===== src/rtl/alu_cmd_sequencer.sv =====
// Command-side controller for the 32-bit combinational ALU: operand register file,
// one ALU operation per command, result/flags/tag returned over a valid/ready response.
// Optional: define ALU_OVF_COUNT_EN to build the 8-bit saturating overflow counter.
module alu_cmd_sequencer #(
    parameter int unsigned NREGS = 8,
    parameter int unsigned TAG_W = 4
) (
    input  logic                     clk,
    input  logic                     rst,

    input  logic                     cmd_valid,
    output logic                     cmd_ready,
    input  logic [4:0]               cmd_op,
    input  logic [$clog2(NREGS)-1:0] cmd_rd,
    input  logic [$clog2(NREGS)-1:0] cmd_rs1,
    input  logic [$clog2(NREGS)-1:0] cmd_rs2,
    input  logic [4:0]               cmd_shamt,
    input  logic                     cmd_cin,
    input  logic [TAG_W-1:0]         cmd_tag,

    input  logic                     load_en,
    input  logic [$clog2(NREGS)-1:0] load_addr,
    input  logic [31:0]              load_data,

    output logic [31:0]              alu_A,
    output logic [31:0]              alu_B,
    output logic                     alu_cin,
    output logic [4:0]               alu_shamt,
    output logic [4:0]               alu_opcode,
    input  logic [31:0]              alu_result,
    input  logic                     alu_carryout,
    input  logic                     alu_overflow,
    input  logic                     alu_zero,

    output logic                     rsp_valid,
    input  logic                     rsp_ready,
    output logic [31:0]              rsp_data,
    output logic [3:0]               rsp_flags,
    output logic [TAG_W-1:0]         rsp_tag,

    output logic [7:0]               ovf_count
);

    localparam int unsigned AW     = $clog2(NREGS);
    localparam logic [4:0]  OP_MAX = 5'd10;

    typedef enum logic [1:0] {
        StIdle,
        StExec,
        StResp
    } state_e;

    state_e            state_q, state_d;
    logic              accept;
    logic              capture;
    logic              op_valid;
    logic              wb_en;

    logic [31:0]       rf_q [NREGS];

    logic [AW-1:0]     rd_q;
    logic [TAG_W-1:0]  tag_q;
    logic [31:0]       alu_a_q;
    logic [31:0]       alu_b_q;
    logic              alu_cin_q;
    logic [4:0]        alu_shamt_q;
    logic [4:0]        alu_opcode_q;

    logic [31:0]       rsp_data_q;
    logic [3:0]        rsp_flags_q;
    logic [TAG_W-1:0]  rsp_tag_q;

    // ---------------------------------------------------------------------
    // Control FSM
    // ---------------------------------------------------------------------
    always_ff @(posedge clk) begin
        if (rst) begin
            state_q <= StIdle;
        end else begin
            state_q <= state_d;
        end
    end

    always_comb begin
        state_d   = state_q;
        cmd_ready = 1'b0;
        rsp_valid = 1'b0;
        accept    = 1'b0;
        capture   = 1'b0;
        unique case (state_q)
            StIdle: begin
                cmd_ready = 1'b1;
                if (cmd_valid) begin
                    accept  = 1'b1;
                    state_d = StExec;
                end
            end
            StExec: begin
                capture = 1'b1;
                state_d = StResp;
            end
            StResp: begin
                rsp_valid = 1'b1;
                if (rsp_ready) begin
                    state_d = StIdle;
                end
            end
            default: begin
                state_d = StIdle;
            end
        endcase
    end

    assign op_valid = (alu_opcode_q <= OP_MAX);
    assign wb_en    = capture && op_valid && (rd_q != '0);

    // ---------------------------------------------------------------------
    // Command snapshot; also the ALU drive registers, which hold between commands
    // ---------------------------------------------------------------------
    always_ff @(posedge clk) begin
        if (rst) begin
            rd_q         <= '0;
            tag_q        <= '0;
            alu_a_q      <= '0;
            alu_b_q      <= '0;
            alu_cin_q    <= 1'b0;
            alu_shamt_q  <= '0;
            alu_opcode_q <= '0;
        end else if (accept) begin
            rd_q         <= cmd_rd;
            tag_q        <= cmd_tag;
            alu_a_q      <= rf_q[cmd_rs1];
            alu_b_q      <= rf_q[cmd_rs2];
            alu_cin_q    <= cmd_cin;
            alu_shamt_q  <= cmd_shamt;
            alu_opcode_q <= cmd_op;
        end
    end

    assign alu_A      = alu_a_q;
    assign alu_B      = alu_b_q;
    assign alu_cin    = alu_cin_q;
    assign alu_shamt  = alu_shamt_q;
    assign alu_opcode = alu_opcode_q;

    // ---------------------------------------------------------------------
    // Register file: host loads in any state; a same-cycle writeback to the
    // same address is ordered last so it wins. Entry 0 is never written.
    // ---------------------------------------------------------------------
    always_ff @(posedge clk) begin
        if (rst) begin
            for (int i = 0; i < int'(NREGS); i++) begin
                rf_q[i] <= '0;
            end
        end else begin
            if (load_en && (load_addr != '0)) begin
                rf_q[load_addr] <= load_data;
            end
            if (wb_en) begin
                rf_q[rd_q] <= alu_result;
            end
        end
    end

    // ---------------------------------------------------------------------
    // Response capture
    // ---------------------------------------------------------------------
    always_ff @(posedge clk) begin
        if (rst) begin
            rsp_data_q  <= '0;
            rsp_flags_q <= '0;
            rsp_tag_q   <= '0;
        end else if (capture) begin
            rsp_tag_q <= tag_q;
            if (op_valid) begin
                rsp_data_q  <= alu_result;
                rsp_flags_q <= {1'b0, alu_zero, alu_overflow, alu_carryout};
            end else begin
                // Unknown opcode: ALU outputs are ignored, report err with a zero result
                rsp_data_q  <= '0;
                rsp_flags_q <= 4'b1100;
            end
        end
    end

    assign rsp_data  = rsp_data_q;
    assign rsp_flags = rsp_flags_q;
    assign rsp_tag   = rsp_tag_q;

    // ---------------------------------------------------------------------
    // Overflow counter
    // ---------------------------------------------------------------------
`ifdef ALU_OVF_COUNT_EN
    logic [7:0] ovf_count_q;

    always_ff @(posedge clk) begin
        if (rst) begin
            ovf_count_q <= '0;
        end else if (capture && op_valid && alu_overflow && (ovf_count_q != 8'hFF)) begin
            ovf_count_q <= ovf_count_q + 8'd1;
        end
    end

    assign ovf_count = ovf_count_q;
`else
    assign ovf_count = 8'd0;
`endif

endmodule

===== config.mk =====
export PLATFORM = ihp-sg13g2
export DESIGN_NAME = alu_cmd_sequencer
export DESIGN_NICKNAME = d
export VERILOG_FILES = /design/src/rtl/alu_cmd_sequencer.sv
export SDC_FILE = /design/constraint.sdc
export NUM_CORES = 1
export LEC_CHECK = 0
export BUFFER_PORTS_ARGS = -buffer_cell sg13g2_buf_2
export CAP_MARGIN = 10
export CORE_UTILIZATION = 49
export CTS_CLUSTER_SIZE = 5
export DETAILED_ROUTE_END_ITERATION = 7
export MAX_ROUTING_LAYER = Metal4
export PLACE_DENSITY = 0.69
export SYNTH_ARGS = -nofsm -noshare
export SYNTH_HDL_FRONTEND = slang
export SYNTH_SLANG_ARGS = --single-unit

===== constraint.sdc =====
create_clock -name clk -period 1.6 [get_ports clk]
set_input_delay 0.16 -clock clk [delete_from_list [all_inputs] [get_ports clk]]
set_output_delay 0.16 -clock clk [all_outputs]
set_load 0.01 [all_outputs]

===== ihp-sg13g2_excerpts/config.mk =====
# Excerpt of ihp-sg13g2/config.mk
# A value set with ?= is a default, which the design's own settings replace.
export DONT_USE_CELLS += \
sg13g2_lgcp_1 \
sg13g2_sighold \
sg13g2_slgcp_1 \
sg13g2_dfrbp_2
export CORE_MARGIN ?= 17.5
export PLACE_DENSITY ?= 0.65
export MIN_ROUTING_LAYER    ?= Metal2
export MAX_ROUTING_LAYER    ?= Metal5

===== ihp-sg13g2_excerpts/tech.lef =====
# Excerpt of ihp-sg13g2/lef/sg13g2_tech.lef
LAYER Metal2
  TYPE ROUTING ;
  DIRECTION VERTICAL ;
  PITCH 0.48 ;
  WIDTH 0.20 ;
END Metal2
LAYER Metal3
  TYPE ROUTING ;
  DIRECTION HORIZONTAL ;
  PITCH 0.42 ;
  WIDTH 0.20 ;
END Metal3
LAYER Metal4
  TYPE ROUTING ;
  DIRECTION VERTICAL ;
  PITCH 0.48 ;
  WIDTH 0.20 ;
END Metal4
LAYER Metal5
  TYPE ROUTING ;
  DIRECTION HORIZONTAL ;
  PITCH 0.42 ;
  WIDTH 0.20 ;
END Metal5
# Excerpt of ihp-sg13g2/lef/sg13g2_stdcell.lef
SITE CoreSite
  CLASS CORE ;
  SIZE 0.48 BY 3.78 ;
END CoreSite

===== ihp-sg13g2_excerpts/setRC.tcl =====
# Excerpt of ihp-sg13g2/setRC.tcl
# kohm/um and pF/um, for estimates until the routed wires are extracted.
set_layer_rc -layer Metal2 -resistance 2.53519E-03 -capacitance 1.69121E-04
set_layer_rc -layer Metal3 -resistance 1.54329E-03 -capacitance 1.82832E-04
set_layer_rc -layer Metal4 -resistance 6.31424E-04 -capacitance 1.66454E-04
set_layer_rc -layer Metal5 -resistance 6.84051E-04 -capacitance 8.57431E-05
set_wire_rc -signal -resistance 2.07259E-03 -capacitance 1.73072E-04
set_wire_rc -clock -resistance 2.48603E-03 -capacitance 1.44812E-04

===== ihp-sg13g2_excerpts/cells.lib =====
/* Parts of the Liberty data used for synthesis and timing (excerpt, values as in the source).
   Cells: for some kinds of gate, the type with the most total area after synthesis of run 1. Some
   cells of the worst setup path after layout of run 1 are included. Some of that path's arcs have
   their delay table, with only the index points near the path's slews and loads. Where several
   tables fit an arc's edges, the slowest sets its delay; tables that set no delay on this path are
   left out. Everything else is left out. */
/* ihp-sg13g2/lib/sg13g2_stdcell_typ_1p20V_25C.lib */
library (sg13g2_stdcell_typ_1p20V_25C) {
  delay_model : table_lookup;
  capacitive_load_unit (1,pf);
  leakage_power_unit : "1pW";
  time_unit : "1ns";
  voltage_unit : "1V";
  nom_temperature : 25;
  nom_voltage : 1.2;
  operating_conditions (sg13g2_stdcell_typ_1p20V_25C) {
    process : 1;
    temperature : 25;
    voltage : 1.2;
  }
  lu_table_template (TIMING_DELAY_7x7ds1) {
    variable_1 : input_net_transition;
    variable_2 : total_output_net_capacitance;
  }
  cell (sg13g2_a21oi_1) {
    area : 9.072;
    pin (Y) {
      direction : "output";
      function : "!((A1*A2)+B1)";
      timing () {
        related_pin : "A2";
        timing_sense : negative_unate;
        timing_type : combinational;
        cell_rise (TIMING_DELAY_7x7ds1) {
          index_1 ("0.0186, 0.0966, 0.174");
          index_2 ("0.001, 0.0234");
          values ( \
            "0.0549455, 0.186451", \
            "0.0831245, 0.219637", \
            "0.100136, 0.247476" \
          );
        }
      }
    }
    pin (A1) {
      direction : "input";
      capacitance : 0.00301392;
    }
    pin (A2) {
      direction : "input";
      capacitance : 0.00304949;
    }
    pin (B1) {
      direction : "input";
      capacitance : 0.00287829;
    }
  }
  cell (sg13g2_a221oi_1) {
    area : 14.5152;
    cell_leakage_power : 157.856;
    pin (Y) {
      direction : "output";
      function : "!((A1*A2)+(B1*B2)+C1)";
    }
    pin (A1) {
      direction : "input";
      capacitance : 0.00296655;
    }
    pin (A2) {
      direction : "input";
      capacitance : 0.00300247;
    }
    pin (B1) {
      direction : "input";
      capacitance : 0.00292453;
    }
    pin (B2) {
      direction : "input";
      capacitance : 0.00302059;
    }
    pin (C1) {
      direction : "input";
      capacitance : 0.0028559;
    }
  }
  cell (sg13g2_buf_1) {
    area : 7.2576;
    cell_leakage_power : 110.317;
    pin (X) {
      direction : "output";
      function : "A";
      timing () {
        related_pin : "A";
        timing_sense : positive_unate;
        timing_type : combinational;
        cell_rise (TIMING_DELAY_7x7ds1) {
          index_1 ("0.0966, 0.174");
          index_2 ("0.0234, 0.039, 0.0648");
          values ( \
            "0.149228, 0.192875, 0.26469", \
            "0.170779, 0.214343, 0.286279" \
          );
        }
        cell_fall (TIMING_DELAY_7x7ds1) {
          index_1 ("0.0186, 0.0966, 0.174, 0.3294");
          index_2 ("0.0234, 0.039, 0.0648");
          values ( \
            "0.107891, 0.142774, 0.200168", \
            "0.142136, 0.177085, 0.234525", \
            "0.163464, 0.198522, 0.256115", \
            "0.194589, 0.229552, 0.287209" \
          );
        }
      }
    }
    pin (A) {
      direction : "input";
      capacitance : 0.00226339;
    }
  }
  cell (sg13g2_dfrbpq_1) {
    area : 48.9888;
    cell_leakage_power : 510.516;
    pin (Q) {
      direction : "output";
      function : "IQ";
      timing () {
        related_pin : "CLK";
        timing_sense : non_unate;
        timing_type : rising_edge;
        cell_fall (TIMING_DELAY_7x7ds1) {
          index_1 ("0.0186, 0.0966");
          index_2 ("0.001, 0.0234");
          values ( \
            "0.154285, 0.209118", \
            "0.191894, 0.246853" \
          );
        }
      }
    }
    pin (CLK) {
      direction : "input";
      capacitance : 0.00276968;
    }
    pin (D) {
      direction : "input";
      capacitance : 0.00141962;
    }
    pin (RESET_B) {
      direction : "input";
      capacitance : 0.00508666;
    }
    ff (IQ,IQN) {
      clear : "RESET_B'";
      clocked_on : "CLK";
      next_state : "D";
    }
  }
  cell (sg13g2_mux2_1) {
    area : 18.144;
    cell_leakage_power : 246.339;
    pin (X) {
      direction : "output";
      function : "(!S*A0)+(S*A1)";
      timing () {
        related_pin : "S";
        timing_sense : negative_unate;
        timing_type : combinational;
        when : "(A0 * !A1)";
        cell_rise (TIMING_DELAY_7x7ds1) {
          index_1 ("0.0966, 0.174");
          index_2 ("0.001, 0.0234");
          values ( \
            "0.148863, 0.218209", \
            "0.169573, 0.238893" \
          );
        }
      }
    }
    pin (A0) {
      direction : "input";
      capacitance : 0.00278055;
    }
    pin (A1) {
      direction : "input";
      capacitance : 0.00288461;
    }
    pin (S) {
      direction : "input";
      capacitance : 0.00505031;
    }
  }
  cell (sg13g2_nand4_1) {
    area : 10.8864;
    pin (Y) {
      direction : "output";
      function : "!(A*B*C*D)";
      timing () {
        related_pin : "B";
        timing_sense : negative_unate;
        timing_type : combinational;
        cell_fall (TIMING_DELAY_7x7ds1) {
          index_1 ("0.174, 0.3294, 0.6408");
          index_2 ("0.001, 0.0234, 0.039");
          values ( \
            "0.115536, 0.311595, 0.435433", \
            "0.142168, 0.366828, 0.495835", \
            "0.179651, 0.458491, 0.602686" \
          );
        }
      }
    }
    pin (A) {
      direction : "input";
      capacitance : 0.00287103;
    }
    pin (B) {
      direction : "input";
      capacitance : 0.00301034;
    }
    pin (C) {
      direction : "input";
      capacitance : 0.00302907;
    }
    pin (D) {
      direction : "input";
      capacitance : 0.00299934;
    }
  }
  cell (sg13g2_nor2b_1) {
    area : 9.072;
    cell_leakage_power : 130.258;
    pin (Y) {
      direction : "output";
      function : "!(A+!B_N)";
    }
    pin (A) {
      direction : "input";
      capacitance : 0.00292348;
    }
    pin (B_N) {
      direction : "input";
      capacitance : 0.00226593;
    }
  }
}

[The excerpt's cells in the synthesized netlist of run 1]
Cells by type
  dfrbpq_1: count 348, area 17048.1 um^2
  mux2_1: count 635, area 11521.4 um^2
  nor2b_1: count 260, area 2358.7 um^2
  a221oi_1: count 70, area 1016.1 um^2
  buf_1: count 121, area 878.2 um^2
  a21oi_1: count 58, area 526.2 um^2
  nand4_1: count 7, area 76.2 um^2
  types not in the excerpt (22): count 553, area 6134.1 um^2
  total: count 2052, area 39559.0 um^2

[Slew, load and delay along the final worst setup path of run 1]
Loads are pin plus wire capacitance. Wire resistance can move a delay away from a plain table lookup.
Launch
  path type: flip-flop to flip-flop
  launch clock arrival: 0.3166 ns
Arcs
  dfrbpq_1: arc CLK -> Q, transitions rise -> fall, wire delay to the input 0.0000 ns, input slew 0.0210 ns, load capacitance 0.0138 pF, arc delay 0.1867 ns
  a21o_1: arc B1 -> X, transitions fall -> fall, wire delay to the input 0.0002 ns, input slew 0.0506 ns, load capacitance 0.0041 pF, arc delay 0.1124 ns
  a21oi_1: arc A2 -> Y, transitions fall -> rise, wire delay to the input 0.0000 ns, input slew 0.0304 ns, load capacitance 0.0110 pF, arc delay 0.1182 ns
  buf_1: arc A -> X, transitions rise -> rise, wire delay to the input 0.0002 ns, input slew 0.1167 ns, load capacitance 0.0485 pF, arc delay 0.2238 ns
  nand4_1: arc B -> Y, transitions rise -> fall, wire delay to the input 0.0016 ns, input slew 0.2022 ns, load capacitance 0.0126 pF, arc delay 0.2241 ns
  buf_1: arc A -> X, transitions fall -> fall, wire delay to the input 0.0001 ns, input slew 0.1823 ns, load capacitance 0.0262 pF, arc delay 0.1709 ns
  buf_1: arc A -> X, transitions fall -> fall, wire delay to the input 0.0004 ns, input slew 0.0886 ns, load capacitance 0.0492 pF, arc delay 0.1958 ns
  mux2_1: arc S -> X, transitions fall -> rise, wire delay to the input 0.0002 ns, input slew 0.1568 ns, load capacitance 0.0051 pF, arc delay 0.1777 ns
At the end point
  arrival: 1.7289 ns
  required time: 1.7971 ns
  path slack: 0.0682 ns

==> results of run 1 <==
## flip-flops by register name, indices dropped and copies added, names as in the netlist
signal      flops
alu_A          32
alu_B          32
alu_cin         1
alu_opcode      5
alu_shamt       5
rd_q            3
rf_q          224
rsp_data       32
rsp_flags       4
rsp_tag         4
state_q         2
tag_q           4
## metal layers
layer | vias to the layer above | track usage, %
Metal4 | 0 | 0.506
Metal1 | 8520 | -
Metal3 | 594 | 18.6
Metal2 | 8078 | 29.7
Metal5 | - | -
## worst min-delay path by stage
stage | from | endpoint | cells past startpoint
floorplan | cmd_cin | alu_cin$_SDFFE_PP0P_ | 2
global placement | tag_q[3]$_SDFFE_PP0P_ | rsp_tag[3]$_SDFFE_PP0P_ | 2
detailed placement | tag_q[3]$_SDFFE_PP0P_ | rsp_tag[3]$_SDFFE_PP0P_ | 2
CTS | cmd_rd[0] | rd_q[0]$_SDFFE_PP0P_ | 3
global route | cmd_rd[0] | rd_q[0]$_SDFFE_PP0P_ | 3
finish | cmd_rd[0] | rd_q[0]$_SDFFE_PP0P_ | 3
## per-stage QoR
stage	hold slack [ns]	total power, µW	area (µm²)
after global placement	0.281	14200	43500
after floorplan	0.266	13600	42100
final	0.0496	26500	48200
after CTS	0.000173	26500	48200
after global routing	0.0108	27100	48200
after detailed placement	0.287	14300	43500
## power by group
group / switching, µW / internal (µW)
Clock: 3460 / 8770
Combinational: 1050 / 822
Sequential: 151 / 12200
Total: 4660 / 21800
## worst min-delay path, cell delays in order
cell and delay (ns):
buf_2 0.07, nand2_1 0.04, a21oi_1 0.06
## layout make-up
type,instances,area (µm²)
flip-flops and latches,348,17000
repair buffers,523,4910
tie cells,356,2580
inverters,41,223
fillers,3967,31200
clock inverters,1,7.26
multi-input cells,1396,19000
clock buffers,97,4400
## cell usage in the layout, fill, tap and decap left out
master / n
nor3_1: 34
inv_1: 41
a21o_1: 35
inv_2: 1
a221oi_1: 70
tielo: 8
a21oi_1: 58
dlygate4sd3_1: 18
mux2_1: 635
nor2b_2: 1
buf_1: 185
buf_4: 29
and2_2: 1
nand4_1: 7
nor2b_1: 260
a22oi_1: 58
dfrbpq_1: 348
buf_2: 278
nand3b_1: 1
buf_8: 12
or3_1: 1
buf_16: 98
o21ai_1: 33
and3_1: 29
nand3_1: 1
nand2_1: 48
nor2_1: 76
nand2b_1: 6
and2_1: 40
tiehi: 348
mux4_1: 2
## logic make-up (layout without fill, tap and decap cells)
kind of cell,Yosys count,count (layout),synth area share [%]
simple gates,505,505,11.3
compound gates,254,254,7.37
buf+inv,306,662,8.84
other cells,2,356,0.0367
flops,348,348,43.1
mux,637,637,29.3
==> results.toml, run 1 <==
[clock_network]
cts_resized = 0
clock_path_buffers = 3
clk_latency_ns = 0.32
ctsHoldBuffers = 18
cts_tree = "done"
worst_setup_hold_path_clk_slew_ns = 0.02
cts_setup_buffers = 0
root_buffer = "buf_16"
cts.sinks = 348
cts_made_buffers = 87
ctsHtreeMaxLevel = 4

[worst_setup_path]
cp-end-kind = "flip-flop"
r2r-start = "alu_opcode[2]$_SDFFE_PP0P_"
critical-path-slowest-cell = "buf_1"
r2r-end = "rf_q[2][14]$_DFFE_PP_"
cp_cell_sequence = "a21o_1 > a21oi_1 > buf_1 > nand4_1 > buf_1 > buf_1 > mux2_1"
critPathArrivalTime_ns = 1.73
path_delay_family = "buffers and inverters"
endpoint = "rf_q[2][14]$_DFFE_PP_"
reg2reg_slack_ns = 0.07
rr_worst_depth = 7
cp.buffers_inverters = 3
startpoint_type = "flip-flop"
crit_top_cell = "buf_1"
startpoint = "alu_opcode[2]$_SDFFE_PP0P_"
cp.required_ns = 1.80
max_stage_delay_ns = 0.22
critPathKind = "reg -> reg"
critical_path_depth = 7
worstPathMaxFanout = 8

[route]
viasPerCell = 6.22
wl_metal3_mm = 41.6
ant_nets = 0
metal4_length_mm = 3.90
via_count = 17200
drc = 0
drt_iter0_drc = 1111
dr.max_layer_used = "Metal4"
dr.pass1.iters = 5
routedWlPerCell_um = 34.4
wirelength_mm = 94.9
metal2_length_mm = 49.3

[sta]
worst_slack_ns = 0.0682
fmax_mhz = 653
hold_viol = 0
skew_ns = 0.00696
relSlewSlack_pct = 86.2
setup-violations-final = 0
rsz0062_at_grt = "false"
drv_fanout = 1
tns_ns = 0
period_share_pct = 95.7
slew_viol_final = 0
tightest_slew_ns = 0.347
fin_crit_ns = 1.53

[logic_synthesis]
yosysMostFrequentCell = "mux2_1"
syn_inst = 2052
yosys_register_bits = 348
synth_area_leader_cell = "dfrbpq_1"
ys.flop_type = "dfrbpq_1"
synth_top_area_share_pct = 43.1
synth_cell_types = 29
synth_area_leaders = "dfrbpq_1, mux2_1, nor2b_1, a221oi_1, buf_1"
ys_seq_area_share_pct = 43.1
yosysWarningCount = 1
synth_area_per_cell_um2 = 19.3
syn_area_um2 = 39600
netlist_top_cells_count = "mux2_1, dfrbpq_1, nor2b_1, buf_1, nor2_1"

[die]
start_util_pct = 49.9
placeableCoreArea_um2 = 79400
num_io_pins = 224
nWellTaps = 0
die_y_um = 319
num_rows = 74
die_area_um2 = 102000
fp.dieW_um = 319

[placement]
numPortBuffers = 215
place_congestion = 0.638
dp.cells = 2646
place_ws_ns = 0.0815
dpl.hpwl_mm = 71.5

[grt]
grt_max_degree = 17
grt_overflow_total = 0
grt_pass1_vias = 17800
grt_usage_pct = 16.5
grt_pass1_wl_mm = 140
antenna_found_initial = 0

[cells_and_area]
final_cells = 2762
area_growth_pct = 21.8
fin_nets = 2852
final_util_pct = 60.7
drive_above_1_share_pct = 15.2
diodes = 0

[power]
peakVddDrop_mv = 8.35
power.leakage_uw = 2.30
powerDensity_nw_per_um2 = 550

[outcome]
violations = "fanout limit"
status = "finished, violations left"

[job]
maxCapViolations = 0

[worst_hold_path]
hp-class = "in -> reg"
Note: power is estimated with default switching activity, not from simulation.
==> run 2, diff against run 1 <==
==> constraint.sdc (replaced) <==
create_clock -name clk -period 1.6 [get_ports clk]
set_input_delay 0.16 -clock clk [delete_from_list [all_inputs] [get_ports clk]]
set_output_delay 0.16 -clock clk [all_outputs]
set_load 0.1 [all_outputs]
==> results.toml, run 2 (synthesized netlist as in run 1, its figures left out) <==
[cells_and_area]
layout_common_cells = "mux2_1, dfrbpq_1, tiehi"
drive_above_1_share_pct = 15.1
final_common_cell = "mux2_1"
area_growth_pct = 22.1
largest_register_ffs = 224
design_area_um2 = 48300
diodes = 0
top_register = "rf_q"
fin_nets = 2866

[die]
num_io_pins = 224
die_area_um2 = 102000
start_util_pct = 49.9
fp.dieW_um = 319
nWellTaps = 0
placeableCoreArea_um2 = 79400
num_rows = 74
die_y_um = 319

[worst_setup_path]
critPathKind = "reg -> reg"
critPathArrivalTime_ns = 1.69
cp.required_ns = 1.80
startpoint_type = "flip-flop"
rr_worst_depth = 8
worstPathMaxFanout = 8
cp-end-kind = "flip-flop"
cp_cell_sequence = "a21o_1 > a21oi_1 > buf_1 > nand4_1 > buf_1 > buf_2 > buf_2 > mux2_1"
critical-path-slowest-cell = "buf_1"
max_stage_delay_ns = 0.21

[placement]
placed_cell_area_um2 = 43600
numPortBuffers = 215
place_congestion = 0.627
dpl.hpwl_mm = 71.6

[grt]
grt_overflow_total = 0
grt_use_metal3_pct = 18.9
grt_pass1_vias = 18100
grt_use_metal2_pct = 29.0
grt_usage_pct = 16.6
metal4_usage_pct = 1.10
grt_max_degree = 17
antenna_found_initial = 0
busiest_layer = "Metal2"
grt_pass1_wl_mm = 140

[sta]
tightest_slew_ns = 0.390
fin_crit_ns = 1.49
skew_ns = 0.00551
slew_viol_final = 0
period_share_pct = 93.0
hold_viol = 0
fmax_mhz = 672
relSlewSlack_pct = 84.4
rsz0062_at_grt = "false"
drv_fanout = 1
tns_ns = 0
setup-violations-final = 0

[route]
wirelength_mm = 95.1
dr.pass1.iters = 5
routedWlPerCell_um = 34.3
via_count = 17200
viasPerCell = 6.20
drt_iter0_drc = 1032
ant_nets = 0
drc = 0

[outcome]
violations = "fanout limit"
status = "finished, violations left"

[clock_network]
ctsHtreeMaxLevel = 4
cts.sinks = 348
clock_path_buffers = 3
cts_made_buffers = 87
cts_tree = "done"
root_buffer = "buf_16"
cts_resized = 0
clk_latency_ns = 0.32
worst_setup_hold_path_clk_slew_ns = 0.02

[job]
maxCapViolations = 0

[power]
powerDensity_nw_per_um2 = 562
power.leakage_uw = 2.30
peakVddDrop_mv = 25.7

[worst_hold_path]
hold_depth = 3
hp-class = "in -> reg"
-- run 2: cell count changes in the layout (fill, tap and decap cells not counted) --
cell	delta
buf_8	+3
buf_2	-4
nor2_2	+1
buf_4	-1
buf_1	+16
nor2_1	-1
-- run 2: routing by layer --
metal	wire (µm)	vias up	part of all wire [%]
Metal4	4770	0	5.0
Metal1	-	8534	-
Metal5	0	-	0
Metal3	41800	568	44
Metal2	48600	8112	51
-- run 2: metrics by stage --
stage / setup slack, ns / util, % / total power [µW] / std cells / hold WS [ns]
floorplan: 0.217 / - / 14300 / 2406 / 0.266
global placement: 0.0520 / 55.0 / 14900 / 2659 / 0.279
detailed placement: 0.0199 / 55.0 / 14900 / 2659 / 0.284
CTS: 0.0496 / 60.9 / 27200 / 2775 / 0.0104
global route: 0.0135 / 60.9 / 27700 / 2776 / 0.0169
finish: 0.112 / 60.9 / 27100 / 2776 / 0.0447
-- run 2: final timing paths --
kind                                                 start                       to  slack, ns
worst min register to register       tag_q[2]$_SDFFE_PP0P_  rsp_tag[2]$_SDFFE_PP0P_       0.29
worst max-delay path            alu_opcode[1]$_SDFFE_PP0P_    rf_q[4][25]$_DFFE_PP_       0.11
worst max register to register  alu_opcode[1]$_SDFFE_PP0P_    rf_q[4][25]$_DFFE_PP_       0.11
worst min-delay path                             cmd_rd[2]     rd_q[2]$_SDFFE_PP0P_       0.04
-- run 2: what timing repair did --
action,in CTS,in global routing
endpoints found under the setup margin,0,5
endpoints found under the hold margin,18,0
setup buffers,0,1
hold buffers,18,0
-- run 2: report_power, final --
part / internal, µW / switching, µW
Sequential: 12200 / 146
Combinational: 834 / 1670
Clock: 8770 / 3470
-- run 2: layout make-up --
cell class              count  area [µm²]
fillers                  3944       31000
clock buffers              97        4400
tie cells                 356        2580
flip-flops and latches    348       17000
inverters                  41         223
repair buffers            537        5040
clock inverters             1        7.26
multi-input cells        1396       19000
-- run 2: critical path: cells and delay by family (launching register included) --
kind | cells | cell delay (ns)
buffers and inverters | 4 | 0.59
and+or+nand+nor | 1 | 0.19
muxes | 1 | 0.16
DFF | 1 | 0.18
AOI/OAI and AO/OA | 2 | 0.25
==> run 3, diff against run 2 <==
- CORE_MARGIN: not set -> 18
- RECOVER_POWER: not set -> 100
==> results.toml, run 3 (synthesized netlist as in run 1, its figures left out) <==
[die]
start_util_pct = 49.9
fp.dieW_um = 320
num_rows = 74
placeableCoreArea_um2 = 79400
num_io_pins = 224
die_y_um = 320
die_area_um2 = 102000
nWellTaps = 0

[power]
peakVddDrop_mv = 15.3
powerDensity_nw_per_um2 = 563
power.leakage_uw = 2.30

[clock_network]
cts.sinks = 348
ctsHtreeMaxLevel = 4
clk_latency_ns = 0.32
clock_path_buffers = 3
cts_made_buffers = 87
root_buffer = "buf_16"
cts_tree = "done"
cts_resized = 0
worst_setup_hold_path_clk_slew_ns = 0.02

[worst_setup_path]
startpoint_type = "flip-flop"
cp.required_ns = 1.76
r2r-start = "state_q[1]$_SDFFE_PP0P_"
cp-end-kind = "flip-flop"
rr_worst_depth = 6
reg2reg_slack_ns = 0.10
worstPathMaxFanout = 8
r2r-end = "alu_A[9]$_SDFFE_PP0P_"
critPathKind = "reg -> reg"
critPathArrivalTime_ns = 1.66

[grt]
grt_usage_pct = 16.5
antenna_found_initial = 0
grt_pass1_wl_mm = 142
grt_use_metal2_pct = 30.0
grt_pass1_vias = 18100
metal4_usage_pct = 0.632
busiest_layer = "Metal2"
grt_overflow_total = 0
grt_max_degree = 17
grt_use_metal3_pct = 18.4

[route]
dr.pass1.iters = 5
metal2_length_mm = 50.0
via_count = 17100
routedWlPerCell_um = 34.2
ant_nets = 0
drc = 0
metal4_length_mm = 4.12
viasPerCell = 6.17
wl_metal3_mm = 40.8
wirelength_mm = 94.9
drt_iter0_drc = 1074

[worst_hold_path]
whs_endpoint = "rsp_data[2]$_SDFFE_PP0P_"
min_from = "alu_result[2]"
hp-class = "in -> reg"
hold_depth = 2

[sta]
tightest_slew_ns = 0.478
rsz0062_at_grt = "false"
tns_ns = 0
hold_viol = 0
fmax_mhz = 668
setup-violations-final = 0
skew_ns = 0.00584
drv_fanout = 1
slew_viol_final = 0
fin_crit_ns = 1.50
relSlewSlack_pct = 80.9
period_share_pct = 93.6

[cells_and_area]
largest_register_ffs = 224
final_common_cell = "mux2_1"
drive_above_1_share_pct = 10.7
area_growth_pct = 21.5
layout_common_cells = "mux2_1, dfrbpq_1, tiehi"
final_util_pct = 60.6
fin_nets = 2863
diodes = 0
top_register = "rf_q"

[placement]
place_congestion = 0.622
numPortBuffers = 215
dpl.hpwl_mm = 71.4

[job]
maxCapViolations = 0

[outcome]
violations = "fanout limit"
status = "finished, violations left"
[run 3: metrics by stage]
stage | instances | hold slack [ns] | power, µW | cell area [µm²] | setup WS (ns)
after floorplan | 2406 | 0.266 | 14300 | 42100 | 0.217
final | 2773 | 0.0908 | 27100 | 48100 | 0.103
after detailed placement | 2653 | 0.289 | 14900 | 43600 | 0.104
after global placement | 2653 | 0.280 | 14900 | 43600 | 0.173
after global routing | 2773 | 0.0478 | 27700 | 48100 | 0.0195
after CTS | 2772 | 0.0381 | 27100 | 48300 | 0.0832
[run 3: repair_timing]
item                                    4_1_cts  5_1_grt
endpoints found under the setup margin        0        7
hold buffers                                 21        0
setup buffers                                 0        1
endpoints found under the hold margin        21        0
[run 3: metal layers]
metal   up-vias  part of all wire [%]
Metal5        -                     0
Metal3      505                    43
Metal2     8081                    53
Metal4        0                   4.3
Metal1     8532                     -
[run 3: worst max path at each step]
stage,endpoint,start,slack [ns]
after floorplan,rf_q[2][10]$_DFFE_PP_,alu_opcode[0]$_SDFFE_PP0P_,0.22
after global routing,rf_q[5][7]$_DFFE_PP_,alu_opcode[1]$_SDFFE_PP0P_,0.02
final,alu_A[9]$_SDFFE_PP0P_,state_q[1]$_SDFFE_PP0P_,0.10
after global placement,rf_q[1][2]$_DFFE_PP_,alu_opcode[1]$_SDFFE_PP0P_,0.17
after CTS,rf_q[6][7]$_DFFE_PP_,alu_opcode[1]$_SDFFE_PP0P_,0.08
after detailed placement,rf_q[6][7]$_DFFE_PP_,alu_opcode[1]$_SDFFE_PP0P_,0.10
[run 3: worst max-delay path, cell delays in order (launching register included)]
cell	delay (ns)
dfrbpq_1	0.25
nor2_1	0.19
nand2_1	0.22
buf_2	0.19
buf_1	0.18
buf_1	0.13
a221oi_1	0.18
[run 3: cell type report]
class                   count  area, µm²
fillers                  3999      31300
clock buffers              97       4400
repair buffers            534       4790
tie cells                 356       2580
multi-input cells        1396      19000
clock inverters             1       7.26
inverters                  41        223
flip-flops and latches    348      17000
[run 3: where the power goes]
| group | switching [µW] | internal, µW |
|---|---|---|
| sequential | 148 | 12200 |
| clock | 3450 | 8770 |
| combinational | 1680 | 781 |
| total | 5270 | 21800 |
